`src/rtl/count_target_sequencer.sv`:
```
// rtl/count_target_sequencer.sv - target FIFO feeding a loadable counter.
// Pops one target per run, enables the counter until count_in matches, then dwells.
module count_target_sequencer #(
  parameter int W         = 4,
  parameter int DEPTH     = 4,
  parameter int DWELL_CYC = 2
) (
  input  logic                     clk_i,
  input  logic                     rst_i,
  input  logic                     wr_en_i,
  input  logic [W-1:0]             wr_data_i,
  input  logic                     abort_i,
  input  logic [W-1:0]             count_in_i,
  output logic [W-1:0]             load_o,
  output logic                     opnd_o,
  output logic                     reached_o,
  output logic                     busy_o,
  output logic                     full_o,
  output logic                     empty_o,
  output logic                     ovf_o,
  output logic [$clog2(DEPTH):0]   level_o
);

  localparam int AW = $clog2(DEPTH);
  localparam int LW = AW + 1;
  localparam int CW = $clog2(DWELL_CYC + 1);

  typedef enum logic [1:0] {IDLE, RUN, DWELL} state_t;

  state_t          state_q, state_d;
  logic [W-1:0]    mem_q [DEPTH];
  logic [AW-1:0]   wr_ptr_q, rd_ptr_q;
  logic [LW-1:0]   level_q, level_d;
  logic [W-1:0]    load_q;
  logic [CW-1:0]   dwell_q, dwell_d;
  logic            reached_q, reached_d;
  logic            ovf_q;
  logic            full, empty, pop, push_ok;

  assign full    = (level_q == LW'(DEPTH));
  assign empty   = (level_q == '0);
  assign pop     = (state_q == IDLE) && !empty;
  // A pop frees a slot at the same edge, so a push into a full FIFO still lands.
  assign push_ok = wr_en_i && (!full || pop);
  assign level_d = level_q + LW'(push_ok) - LW'(pop);

  always_comb begin
    state_d   = state_q;
    dwell_d   = dwell_q;
    reached_d = 1'b0;
    case (state_q)
      IDLE: begin
        if (!empty) state_d = RUN;
      end
      RUN: begin
        if (abort_i) begin
          state_d = IDLE;
        end else if (count_in_i == load_q) begin
          state_d   = DWELL;
          reached_d = 1'b1;
          dwell_d   = CW'(DWELL_CYC - 1);
        end
      end
      DWELL: begin
        if (abort_i || dwell_q == '0) state_d = IDLE;
        else                          dwell_d = dwell_q - CW'(1);
      end
      default: state_d = IDLE;
    endcase
  end

  always_ff @(posedge clk_i) begin
    if (rst_i) begin
      state_q   <= IDLE;
      wr_ptr_q  <= '0;
      rd_ptr_q  <= '0;
      level_q   <= '0;
      load_q    <= '0;
      dwell_q   <= '0;
      reached_q <= 1'b0;
      ovf_q     <= 1'b0;
    end else begin
      state_q   <= state_d;
      level_q   <= level_d;
      dwell_q   <= dwell_d;
      reached_q <= reached_d;
      ovf_q     <= wr_en_i && full && !pop;
      if (push_ok) wr_ptr_q <= wr_ptr_q + AW'(1);
      if (pop) begin
        rd_ptr_q <= rd_ptr_q + AW'(1);
        load_q   <= mem_q[rd_ptr_q];
      end
    end
  end

  always_ff @(posedge clk_i) begin
    if (push_ok) mem_q[wr_ptr_q] <= wr_data_i;
  end

  assign load_o    = load_q;
  assign opnd_o    = (state_q == RUN);
  assign reached_o = reached_q;
  assign busy_o    = (state_q != IDLE);
  assign full_o    = full;
  assign empty_o   = empty;
  assign ovf_o     = ovf_q;
  assign level_o   = level_q;

endmodule

```
`config.mk`:
```
export PLATFORM = ihp-sg13g2
export DESIGN_NAME = count_target_sequencer
export DESIGN_NICKNAME = d
export VERILOG_FILES = /design/src/rtl/count_target_sequencer.sv
export SDC_FILE = /design/constraint.sdc
export NUM_CORES = 1
export LEC_CHECK = 0
export BUFFER_PORTS_ARGS = -buffer_cell sg13g2_buf_4
export CORE_UTILIZATION = 45
export DETAILED_ROUTE_END_ITERATION = 10
export PLACE_DENSITY = 0.66
export SYNTH_ARGS = -nofsm -noshare
export SYNTH_HDL_FRONTEND = slang
export SYNTH_SLANG_ARGS = --single-unit
```
`constraint.sdc`:
```
create_clock -name clk_i -period 1.7 [get_ports clk_i]
set_clock_uncertainty 0.1 [all_clocks]
set_input_delay 0.34 -clock clk_i [delete_from_list [all_inputs] [get_ports clk_i]]
set_output_delay 0.34 -clock clk_i [all_outputs]
set_load 0.01 [all_outputs]
```
Word-level counts from Yosys, hierarchy flattened
Memory sizes are Yosys's and may differ from the RTL's. A register that Yosys moved wholly into a read port is not among the register bits.
Index checks and enable logic that the tools add are counted.
{"block": "word_totals", "out_inout_bits": 13, "rom_bits": 0, "latchBits": 0, "register_bits": 13, "word_cells": 53, "memories": 1, "inputBits": 12, "ramBits": 16}
{"block": "op_classes", "n_mul": 0, "order_cmp": 0, "n_div": 0, "n_bitwise": 1, "n_shift": 0, "reduce_logical": 17, "mux": 12, "eq_ne": 10, "addsub": 5}
{"name": "mem_q", "words": 4, "width": 4, "read_ports": 1, "rd_clocked_by_memory_dff": 1, "write_ports": 1, "line": "31", "source": "logic [W-1:0] mem_q [DEPTH];"}
{"cell": "2-bit two-way mux", "count": 7}
{"cell": "2-bit != test (second input constant)", "count": 4}
{"cell": "2-bit one-hot mux with 3 select lines", "count": 1}
{"cell": "2-bit by 1-bit adder with 2-bit output (second input constant)", "count": 2}
{"cell": "4-bit == test", "count": 1}
{"cell": "1-bit logical AND", "count": 4}
{"cell": "2-bit zero test", "count": 2}
{"cell": "2-bit one-hot mux with 2 select lines", "count": 1}
{"cell": "4-bit AND reduction", "count": 1}
{"cell": "2-bit nonzero test", "count": 2}
{"cell": "3-bit by 1-bit adder with 3-bit output", "count": 1}
{"cell": "3-bit == test (second input constant)", "count": 1}
{"cell": "1-bit zero test", "count": 3}
{"cell": "3-bit zero test", "count": 1}
{"cell": "1-bit two-way mux", "count": 3}
{"cell": "3-bit by 2-bit != test with 1-bit output (second input constant)", "count": 1}
{"cell": "3-bit AND reduction", "count": 1}
{"cell": "3-bit OR reduction", "count": 1}
{"cell": "3-bit by 1-bit subtractor with 3-bit output", "count": 1}
{"cell": "2-bit by 1-bit == test with 1-bit output (second input constant)", "count": 1}
{"cell": "2-bit == test (second input constant)", "count": 1}
{"cell": "1-bit logical OR", "count": 2}
{"cell": "2-bit by 1-bit != test with 1-bit output (second input constant)", "count": 1}
{"cell": "2-bit by 1-bit subtractor with 2-bit output (second input constant)", "count": 1}
{"cell": "1-bit NOT", "count": 1}

Longest topological paths before layout
Gate-level depths: netlist of run 1.
{"block": "logic_depth", "depth_word": 7, "ltp_mapped": 6, "depth_no_buf": 5}

Worst setup path before layout of run 1
Ideal clock, no wire load.
{"block": "synth_path", "path_kind": "reg-to-reg", "startpoint": "register state_q[0]", "endpoint": "memory mem_q[0][0]", "stages_incl_launch_ff": 7, "t_arrival_ns": 0.903, "required_ns": 1.478, "period_less_slack_ns": 1.125, "path_slack_ns": 0.575, "setup_ns": 0.122, "path_buffers": 1, "path_cell_list": "dfrbpq_1 -> nor2_2 -> inv_4 -> and3_1 -> buf_4 -> nor4_2 -> mux2_1"}
{"block": "synth_between", "elab_chain_cells": 6}
{"element": "start, declared", "line": "30", "source": "state_t state_q, state_d;"}
{"element": "start signal, assigned", "line": "83", "source": "state_q <= state_d;"}
{"element": "2-bit zero test", "line": "42", "source": "assign pop = (state_q == IDLE) && !empty;"}
{"element": "1-bit logical AND", "line": "42"}
{"element": "1-bit logical OR", "line": "44", "source": "assign push_ok = wr_en_i && (!full || pop);"}
{"element": "1-bit logical AND", "line": "44"}
{"element": "1-bit two-way mux", "line": "97", "source": "if (push_ok) mem_q[wr_ptr_q] <= wr_data_i;"}
{"element": "1-bit two-way mux (implied by the code)", "line": "97"}
{"element": "end, declared", "line": "31"}
No other way between the ends.

Worst setup path in the final report of run 1
{"block": "layout_path", "startpoint": "register level_q[2], in the netlist level_o[2]", "endpoint": "output port empty_o"}
{"block": "layout_between", "elab_chain_cells": 1}
{"element": "start, declared", "line": "33", "source": "logic [LW-1:0] level_q, level_d;"}
{"element": "start signal, assigned", "line": "84", "source": "level_q <= level_d;"}
{"element": "3-bit zero test", "line": "41", "source": "assign empty = (level_q == '0);"}
{"element": "end, declared", "line": "19", "source": "output logic empty_o,"}
No other way between the ends.

==> reports/qor.csv, run 1 <==
stage,metric,value,unit
timing,tns,0,ns
detailed_routing,ant_nets,0,
logic_synthesis,ys_ff_latch,33,
logic_synthesis,netlist_instances,147,
timing,drv_fanout,0,
layout,num-nets-final,225,
timing,setup_viol_count_final,0,
critical_path,critPathMaxFanout,6,
timing,fin_crit,1.42,ns
worst_hold_path,holdPathStages,2,
cts,clockRootBuffer,buf_4,
detailed_routing,wirelength,4630,um
cts,h-tree-depth,3,
cts,cts_inserted_buffers,9,
layout,drive_gt1_share,18.3,%
placed_design,pre_cts_slack,0.441,ns
global_route,antenna_found_initial,0,
timing,slew_viol_final,0,
detailed_routing,first_pass_iters,4,
worst_hold_path,min_to,state_q[0],
logic_synthesis,avgSynthCellArea,20.2,sq um
logic_synthesis,ys_seq_area_share,54.4,%
power,p_leak,0.186,uW
logic_synthesis,synth_largest_area_cell,dfrbpq_1,
detailed_routing,drc,0,
die,core_area,6400,sq um
critical_path,r2r-end,mem_q[2][3],
detailed_routing,drt_iter0_drc,85,
critical_path,r2r_slack,0.42,ns
die,die_width,116,um
detailed_routing,avgRoutedWirePerCell,21.2,um
detailed_routing,via_count,1183,
global_route,grt-ovfl-total,0,
timing,fmax,0.706,GHz
logic_synthesis,synth_area,2970,sq um
global_route,grt_max_degree,9,
critical_path,r2r-start,state_q[0],
cts,clk_pin_slew,0.04,ns
die,start_util,46.4,%
die,die_area,13500,sq um
power,vdd_ir_drop_max,3.03,mV
cts,cts_sinks,33,
layout,synthToLayoutAreaGrowth,24.7,%
worst_hold_path,min_path_type,input port to register,
critical_path,worstPathRequired,1.26,ns
placed_design,port_buffers,24,
logic_synthesis,yosysWarningCount,1,
global_route,grt_pass1_vias,1281,
logic_synthesis,synth.area.top_cells,"dfrbpq_1 (54%), mux2_1 (10%), mux4_1 (5.1%), a21oi_1 (3.4%), nand2_1 (3.2%)",
timing,relSlewSlack,86.9,%
cts,cts_tree,done,
critical_path,path_class,register to output port,
layout,n_antenna_cell,0,
timing,rsz0062_at_grt,no,
power,finalPower,1850,uW
power,cellPowerDensity,499,nW/um^2
cts,cts_resized,0,
timing,post-route-period-util,83.4,%
logic_synthesis,ys_types,27,
global_route,grt_pass1_wl,7730,um
timing,hold_violations,0,
timing,tightest_slew,0.327,ns
logic_synthesis,synth_top_area_share,54.4,%
layout,fill_cells,349,
critical_path,rr_worst_depth,5,
global_route,grtUsageTotal,5.28,%
die,fp.dieH,116,um
cts,clockBufferDepth,2,
status,outcome,finished clean,
die,taps,0,
cts,cts_setup_buffers,0,
placed_design,hpwl,3710,um
job,maxCapViolCount,0,
critical_path,worst_setup_path_end_kind,output port,
critical_path,cp.arrival,0.98,ns
detailed_routing,via_per_inst,5.43,
worst_hold_path,worstHoldStart,rst_i,
cts,hold_buffers,0,
timing,fin_ws,0.283,ns
die,num_io_pins,25,
critical_path,start_kind,register,
cts,clk_latency,0.22,ns
layout,layout_common_cells,"buf_4 (33), dfrbpq_1 (33), tiehi (33)",
placed_design,place_congestion,0.472,
die,rows,21,
==> cells in the mapped netlist, drive strengths merged <==
cell type / instances
inv: 12
mux2: 17
nand3: 3
nand4: 1
nand2: 13
nor3: 7
o21ai: 5
tiehi: 1
a221oi: 1
mux4: 4
and2: 4
xor2: 4
buf: 4
and3: 2
nand3b: 3
nor2: 8
a22oi: 3
a21oi: 11
nand2b: 4
nor4: 4
dfrbpq: 33
xnor2: 3
==> metal layers <==
metal,global-route usage (%),routed length (um),vias to the layer above,part of all wire [%]
Metal5,0,0,-,0
Metal4,0,89,0,1.9
Metal3,8.11,2050,18,44
Metal2,13.7,2490,518,54
Metal1,-,-,647,-
==> final cells by class <==
class	instances	area [sq um]	share of cell area, %
sequential	33	1620	43.6
tie	33	240	6.46
clock inverter	7	38.1	1.03
clock buffer	9	131	3.53
inverter	12	70.8	1.91
multi-input combinational	97	1240	33.4
timing repair buffer	27	370	9.99
==> flip-flops by register name, indices dropped and copies added, names as in the netlist <==
signal and count:
reached_o 1, load_o 4, mem_q 16, wr_ptr_q 2, rd_ptr_q 2, dwell_q 2, state_q 2, ovf_o 1
level_o 3
==> critical path: stages (launching register included) <==
cell	delay [ns]
dfrbpq_1	0.21
buf_1	0.13
nor3_1	0.24
buf_4	0.18
==> stage by stage <==
| stage | hold WS, ns | std cells | util (%) | instance area (sq um) |
|---|---|---|---|---|
| detailed placement | 0.193 | 202 | 55.2 | 3540 |
| floorplan | 0.168 | 179 | - | 3200 |
| CTS | 0.198 | 218 | 57.9 | 3710 |
| global placement | 0.181 | 202 | 55.2 | 3540 |
| finish | 0.204 | 218 | 57.9 | 3710 |
| global route | 0.180 | 218 | 57.9 | 3710 |
==> kinds of logic (layout without fill, tap and decap cells) <==
family | count (synthesis) | count (layout) | share of synthesized area (%)
xor+xnor | 7 | 7 | 3.42
buf+inv | 16 | 55 | 3.60
flops | 33 | 33 | 54.4
simple gates | 49 | 49 | 16.3
compound gates | 20 | 20 | 6.47
other cells | 1 | 33 | 0.244
mux | 21 | 21 | 15.5
==> worst max-delay path by stage <==
| stage | slack, ns | start | to | cells past startpoint |
|---|---|---|---|---|
| after floorplan | 0.58 | state_q[0] | mem_q[0][0] | 6 |
| after global placement | 0.43 | wr_en_i | mem_q[2][2] | 4 |
| after detailed placement | 0.44 | wr_en_i | mem_q[2][0] | 4 |
| after CTS | 0.28 | level_o[2] | empty_o | 3 |
| after global routing | 0.19 | level_o[2] | empty_o | 3 |
| final | 0.28 | level_o[2] | empty_o | 3 |
==> where the power goes <==
group / internal, uW / switching [uW] / total [uW]
sequential: 1190 / 50.2 / 1240
combinational: 129 / 81.2 / 210
clock: 206 / 188 / 394
(Power assumes the default switching activity.)
==> inputs of run 2 (changes only) <==
==> constraint.sdc (replaced) <==
create_clock -name clk_i -period 1.31 [get_ports clk_i]
set_clock_uncertainty 0.1 [all_clocks]
set_input_delay 0.262 -clock clk_i [delete_from_list [all_inputs] [get_ports clk_i]]
set_output_delay 0.262 -clock clk_i [all_outputs]
set_load 0.01 [all_outputs]
==> run 2 against run 1 <==
Net effect:
- sequential share of layout area fell by 0.55 points
- via count rose by 3.0%
- register-to-register slack got worse by 0.36 ns
- clock power rose by 29%
- core utilization rose by 0.74 points
- non-clock buffer count rose by 5
- critical path type is now register to register
- largest cell class unchanged
==> reports/qor.csv, run 2 (same netlist as run 1, synthesis figures left out) <==
stage,metric,value,unit,change
detailed_routing,avgRoutedWirePerCell,21.4,um,+0.88%
detailed_routing,dr_wl_metal4,56,um,-37%
detailed_routing,wirelength,4780,um,+3.2%
layout,top_register,mem_q,,
timing,setup_viol_count_final,0,,unchanged
cts,clk_pin_slew,0.04,ns,about the same
timing,holdWs,0.146,ns,-0.0585 ns
power,internal_power,1990,uW,+30%
layout,layout_common_cells,"buf_4 (33), dfrbpq_1 (33), tiehi (33)",,
timing,tns,0,ns,unchanged
die,start_util,46.4,%,unchanged
detailed_routing,via_count,1219,,+3.0%
timing,tightest_slew,0.277,ns,-0.0503 ns
layout,n_antenna_cell,0,,unchanged
placed_design,place_congestion,0.473,,+0.19%
detailed_routing,metal2_length,2680,um,+7.5%
cts,h-tree-depth,3,,unchanged
cts,hold_buffers,0,,unchanged
detailed_routing,first_pass_iters,3,,-1
power,pwr-share-clk,21.2,%,about the same
placed_design,port_buffers,24,,unchanged
cts,clk_latency,0.22,ns,about the same
timing,post-route-period-util,95.7,%,
die,num_io_pins,25,,unchanged
critical_path,cp_slowest_cell,dfrbpq_1,,
global_route,grt-ovfl-total,0,,unchanged
placed_design,placed_area,3560,sq um,+0.62%
detailed_routing,via_per_inst,5.47,,+0.73%
layout,finalInstanceArea,3750,sq um,+1.3%
placed_design,hpwl,3720,um,+0.42%
critical_path,cp.arrival,1.26,ns,+0.28 ns
die,core_area,6400,sq um,unchanged
die,fp.dieH,116,um,unchanged
power,p_switching,416,uW,+30%
timing,fin_crit,1.25,ns,
global_route,grt_pass1_wl,7880,um,+2.1%
detailed_routing,ant_nets,0,,unchanged
detailed_routing,dr_wl_metal3,2040,um,-0.24%
critical_path,start_kind,register,,
timing,relSlewSlack,89.0,%,+2.0 points
power,finalPower,2400,uW,+30%
critical_path,critPathMaxFanout,6,,unchanged
layout,largest_reg_flops,16,,unchanged
layout,fill_cells,345,,-1.1%
job,maxCapViolCount,0,,unchanged
power,p_comb_share,11.5,%,about the same
layout,synthToLayoutAreaGrowth,26.3,%,
global_route,grt_max_degree,9,,unchanged
timing,fmax,0.798,GHz,
cts,cts_tree,done,,
power,p_sw_share,17.3,%,about the same
die,taps,0,,unchanged
timing,slew_viol_final,0,,unchanged
detailed_routing,drt_iter0_drc,69,,-19%
cts,cts_sinks,33,,unchanged
layout,drive_gt1_share,19.3,%,+0.93 points
global_route,grtUsageTotal,5.27,%,-0.0075 points
die,die_area,13500,sq um,unchanged
cts,clockBufferDepth,2,,unchanged
power,seqPwrFrac,67.3,%,about the same
timing,drv_fanout,0,,unchanged
critical_path,worstPathRequired,1.31,ns,+0.05 ns
power,cellPowerDensity,640,nW/um^2,+28%
die,rows,21,,unchanged
critical_path,worstPathCellList,"nor2_2, inv_4, and3_1, nor4_2, buf_2, mux2_1",,
timing,hold_violations,0,,unchanged
layout,num-nets-final,230,,+2.2%
global_route,antenna_found_initial,0,,unchanged
power,vdd_ir_drop_max,4.51,mV,+49%
worst_hold_path,min_path_type,input port to register,,
die,die_width,116,um,unchanged
critical_path,path_class,register to register,,
layout,fin_util,58.6,%,+0.74 points
global_route,grt_pass1_vias,1359,,+6.1%
cts,clockRootBuffer,buf_4,,
detailed_routing,drc,0,,unchanged
cts,cts_inserted_buffers,9,,unchanged
critical_path,cp_slowest_stage_delay,0.22,ns,-0.02 ns
power,p_leak,0.185,uW,-0.82%
critical_path,worst_setup_path_end_kind,register,,
status,outcome,finished clean,,
[run 2: cell type report]
cell class / instances / area [sq um] / area share [%]
repair buffers: 32 / 410 / 10.9
clock inverters: 7 / 38.1 / 1.02
multi-input cells: 97 / 1250 / 33.2
tie cells: 33 / 240 / 6.38
flip-flops and latches: 33 / 1620 / 43.1
clock buffers: 9 / 131 / 3.48
inverters: 12 / 70.8 / 1.89
[run 2: critical path: cells and delay by family, from the launching register on]
kind | cells | cell delay, ns
AND/OR/NAND/NOR | 3 | 0.46
flip-flops | 1 | 0.22
buffers and inverters | 2 | 0.20
multiplexers | 1 | 0.17
[run 2: path summary, 6_finish.rpt]
check | cells after the start | endpoint | start | slack (ns)
worst max-delay path | 6 | mem_q[0][1] | state_q[0] | 0.06
worst min-delay path | 2 | mem_q[1][3] | wr_data_i[3] | 0.15
worst min register to register | 1 | mem_q[1][2] | mem_q[1][2] | 0.22
worst max register to register | 6 | mem_q[0][1] | state_q[0] | 0.06
[run 2: what timing repair did]
action | CTS | global route
resized for setup | 1 | 0
setup buffers | 0 | 2
cloned | 0 | 0
pin swaps | 0 | 2
endpoints found under the setup margin | 1 | 8
endpoints found under the hold margin | 0 | 0
[run 2: stage by stage]
step	std cells	worst slack (ns)
final	223	0.0564
after floorplan	179	0.185
after CTS	221	0.0258
after global placement	205	0.0473
after detailed placement	205	0.0469
after global routing	223	-0.0298
[run 2: per-layer routing]
| layer | global-route usage, % | vias to the layer above | part of all wire [%] |
|---|---|---|---|
| Metal1 | - | 660 | - |
| Metal2 | 13.9 | 553 | 56 |
| Metal3 | 7.98 | 6 | 43 |
| Metal4 | 0 | 0 | 1.2 |
| Metal5 | 0 | - | 0 |
[run 2: power by group through the flow]
stage          sequential (uW)  clock [uW]  combinational (uW)
6_report                  1620         510                 276
5_1_grt                   1630         572                 306
4_1_cts                   1620         527                 276
3_5_place_dp              1630           0                 273
3_3_place_gp              1630           0                 267
2_1_floorplan             1610           0                 198
==> inputs of run 3 (changes only) <==
--- a/config.mk
+++ b/config.mk
@@ -9,6 +9,7 @@
 export CORE_UTILIZATION = 45
 export DETAILED_ROUTE_END_ITERATION = 10
 export PLACE_DENSITY = 0.66
+export SETUP_SLACK_MARGIN = 0.2
 export SYNTH_ARGS = -nofsm -noshare
 export SYNTH_HDL_FRONTEND = slang
 export SYNTH_SLANG_ARGS = --single-unit
==> run 3 against run 2 <==
Net effect:
- setup slack gained 0.16 ns
- largest power group unchanged
- critical endpoint is now full_o
- critical path depth is 3 lower
- critical path type is now register to output port
- flip-flop and latch count did not move
==> reports/qor.csv, run 3 (same netlist as run 1, synthesis figures left out) <==
stage,metric,value,unit,change
status,outcome,finished clean,,
timing,slew_viol_final,0,,unchanged
critical_path,worstPathRequired,0.95,ns,-0.36 ns
job,maxCapViolCount,0,,unchanged
placed_design,place_congestion,0.455,,-3.8%
detailed_routing,drt_iter0_drc,114,,+65%
power,finalPower,2430,uW,+1.2%
critical_path,cp.arrival,0.73,ns,-0.53 ns
cts,cts_sinks,33,,unchanged
global_route,grtUsageTotal,5.70,%,+0.44 points
die,fp.dieH,116,um,unchanged
layout,num-nets-final,243,,+5.7%
detailed_routing,drc,0,,unchanged
timing,fmax,0.918,GHz,+15%
critical_path,critical-path-top-delay-family,simple AND/OR/NAND/NOR gates,,
critical_path,path_class,register to output port,,
cts,clockBufferDepth,2,,unchanged
global_route,grt_pass1_wl,8370,um,+6.2%
global_route,grt-ovfl-total,0,,unchanged
timing,tightest_slew,0.276,ns,-0.00122 ns
detailed_routing,first_pass_iters,4,,+1
global_route,antenna_found_initial,0,,unchanged
global_route,grt_pass1_vias,1301,,-4.3%
die,start_util,46.4,%,unchanged
timing,tns,0,ns,unchanged
detailed_routing,ant_nets,0,,unchanged
critical_path,r2r-start,state_q[1],,
cts,clk_pin_slew,0.04,ns,about the same
detailed_routing,metal2_length,2870,um,+7.1%
placed_design,port_buffers,24,,unchanged
power,p_leak,0.180,uW,-2.9%
critical_path,cp_slowest_stage_delay,0.20,ns,-0.02 ns
critical_path,cp_slowest_cell,dfrbpq_2,,
timing,post-route-period-util,83.2,%,-13 points
critical_path,start_kind,register,,
die,num_io_pins,25,,unchanged
critical_path,worst_setup_path_end_kind,output port,,
critical_path,crit_buf_inv,1,,-1
cts,cts_tree,done,,
layout,drive_gt1_share,23.7,%,+4.4 points
layout,largest_reg_flops,16,,unchanged
timing,setup_viol_count_final,0,,unchanged
timing,relSlewSlack,89.0,%,about the same
detailed_routing,dr_wl_metal4,157,um,+180%
cts,clk_latency,0.22,ns,about the same
critical_path,r2r_slack,0.24,ns,+0.18 ns
critical_path,cp-startpoint,level_o[1],,
die,die_width,116,um,unchanged
die,die_area,13500,sq um,unchanged
power,cellPowerDensity,619,nW/um^2,-3.3%
layout,ff_latch_area,1630,sq um,+0.56%
layout,multi_input_area,1260,sq um,+1.2%
worst_hold_path,worstHoldStart,rst_i,,
cts,h-tree-depth,3,,unchanged
timing,rsz0062_at_grt,yes,,
detailed_routing,wirelength,5140,um,+7.6%
layout,layout_common_cells,"tiehi (33), buf_4 (32), dfrbpq_1 (28)",,
timing,hold_violations,0,,unchanged
placed_design,hpwl,3780,um,+1.6%
detailed_routing,avgRoutedWirePerCell,21.8,um,+1.7%
detailed_routing,via_per_inst,5.41,,-1.0%
die,core_area,6400,sq um,unchanged
global_route,grt_max_degree,9,,unchanged
die,rows,21,,unchanged
timing,drv_fanout,0,,unchanged
die,taps,0,,unchanged
critical_path,critPathMaxFanout,3,,-3
layout,n_antenna_cell,0,,unchanged
layout,final_common_cell,tiehi,,
cts,clockRootBuffer,buf_4,,
critical_path,worstPathCellList,"nor2_2, and2_1, buf_4",,
worst_hold_path,min_path_type,input port to register,,
cts,cts_inserted_buffers,9,,unchanged
detailed_routing,dr_wl_metal3,2120,um,+3.5%
detailed_routing,via_count,1277,,+4.8%
power,vdd_ir_drop_max,4.95,mV,+9.9%
detailed_routing,top_layer,Metal4,,
layout,fill_cells,324,,-6.1%
layout,top_register,mem_q,,
timing,fin_crit,1.09,ns,-0.164 ns
layout,synthToLayoutAreaGrowth,32.3,%,
-- run 3: cell types whose count changed in the layout (fill, tap and decap cells not counted), moves of 4 or more --
cell      before  now
dfrbpq_2       0    5
buf_8          0    4
dfrbpq_1      33   28
buf_1          6   16
-- run 3: through the flow --
stage               cell area (sq um)  utilization [%]  std cells  worst slack [ns]  hold slack (ns)
global route                     3930             61.4        236             0.154           0.0769
floorplan                        3210                -        179             0.200            0.168
finish                           3930             61.4        236             0.221           0.0878
global placement                 3540             55.3        202            0.0635            0.180
detailed placement               3540             55.3        202            0.0536            0.192
CTS                              3820             59.7        229             0.187           0.0782
-- run 3: layout make-up --
cell class / instances / share of cell area (%)
sequential: 33 / 41.4
clock buffer: 9 / 3.32
multi-input combinational: 97 / 32.1
timing repair buffer: 45 / 14.3
clock inverter: 7 / 0.970
inverter: 12 / 1.85
tie: 33 / 6.09
-- run 3: worst reg2reg max path, stage by stage (launching register included) --
cell	delay [ns]
dfrbpq_2	0.20
nor2_2	0.09
inv_4	0.04
and3_2	0.13
nor4_2	0.13
buf_8	0.12
mux2_1	0.15
-- run 3: final timing paths --
path                               endpoint  cells past startpoint
worst min-delay path            rd_ptr_q[1]                      2
worst min register to register   dwell_q[1]                      2
worst max register to register  mem_q[2][1]                      6
worst max-delay path                 full_o                      3
-- run 3: report_power, final --
part	switching [uW]	internal, uW
clock network	250	267
registers	69.8	1550
logic	112	182
total	432	2000
-- run 3: what timing repair did --
action                                  4_1_cts  5_1_grt
hold endpoints to repair                      0        0
endpoints found under the setup margin       18       27
resized for setup                             5        7
hold buffers                                  0        0
cloned                                        0        0
pin swaps                                     5        6
setup buffers                                11        7
-- run 3: routing by layer --
| metal | GRT usage, % | vias to the layer above |
|---|---|---|
| Metal5 | 0 | - |
| Metal4 | 0 | 0 |
| Metal3 | 8.04 | 30 |
| Metal2 | 15.8 | 560 |
| Metal1 | - | 687 |
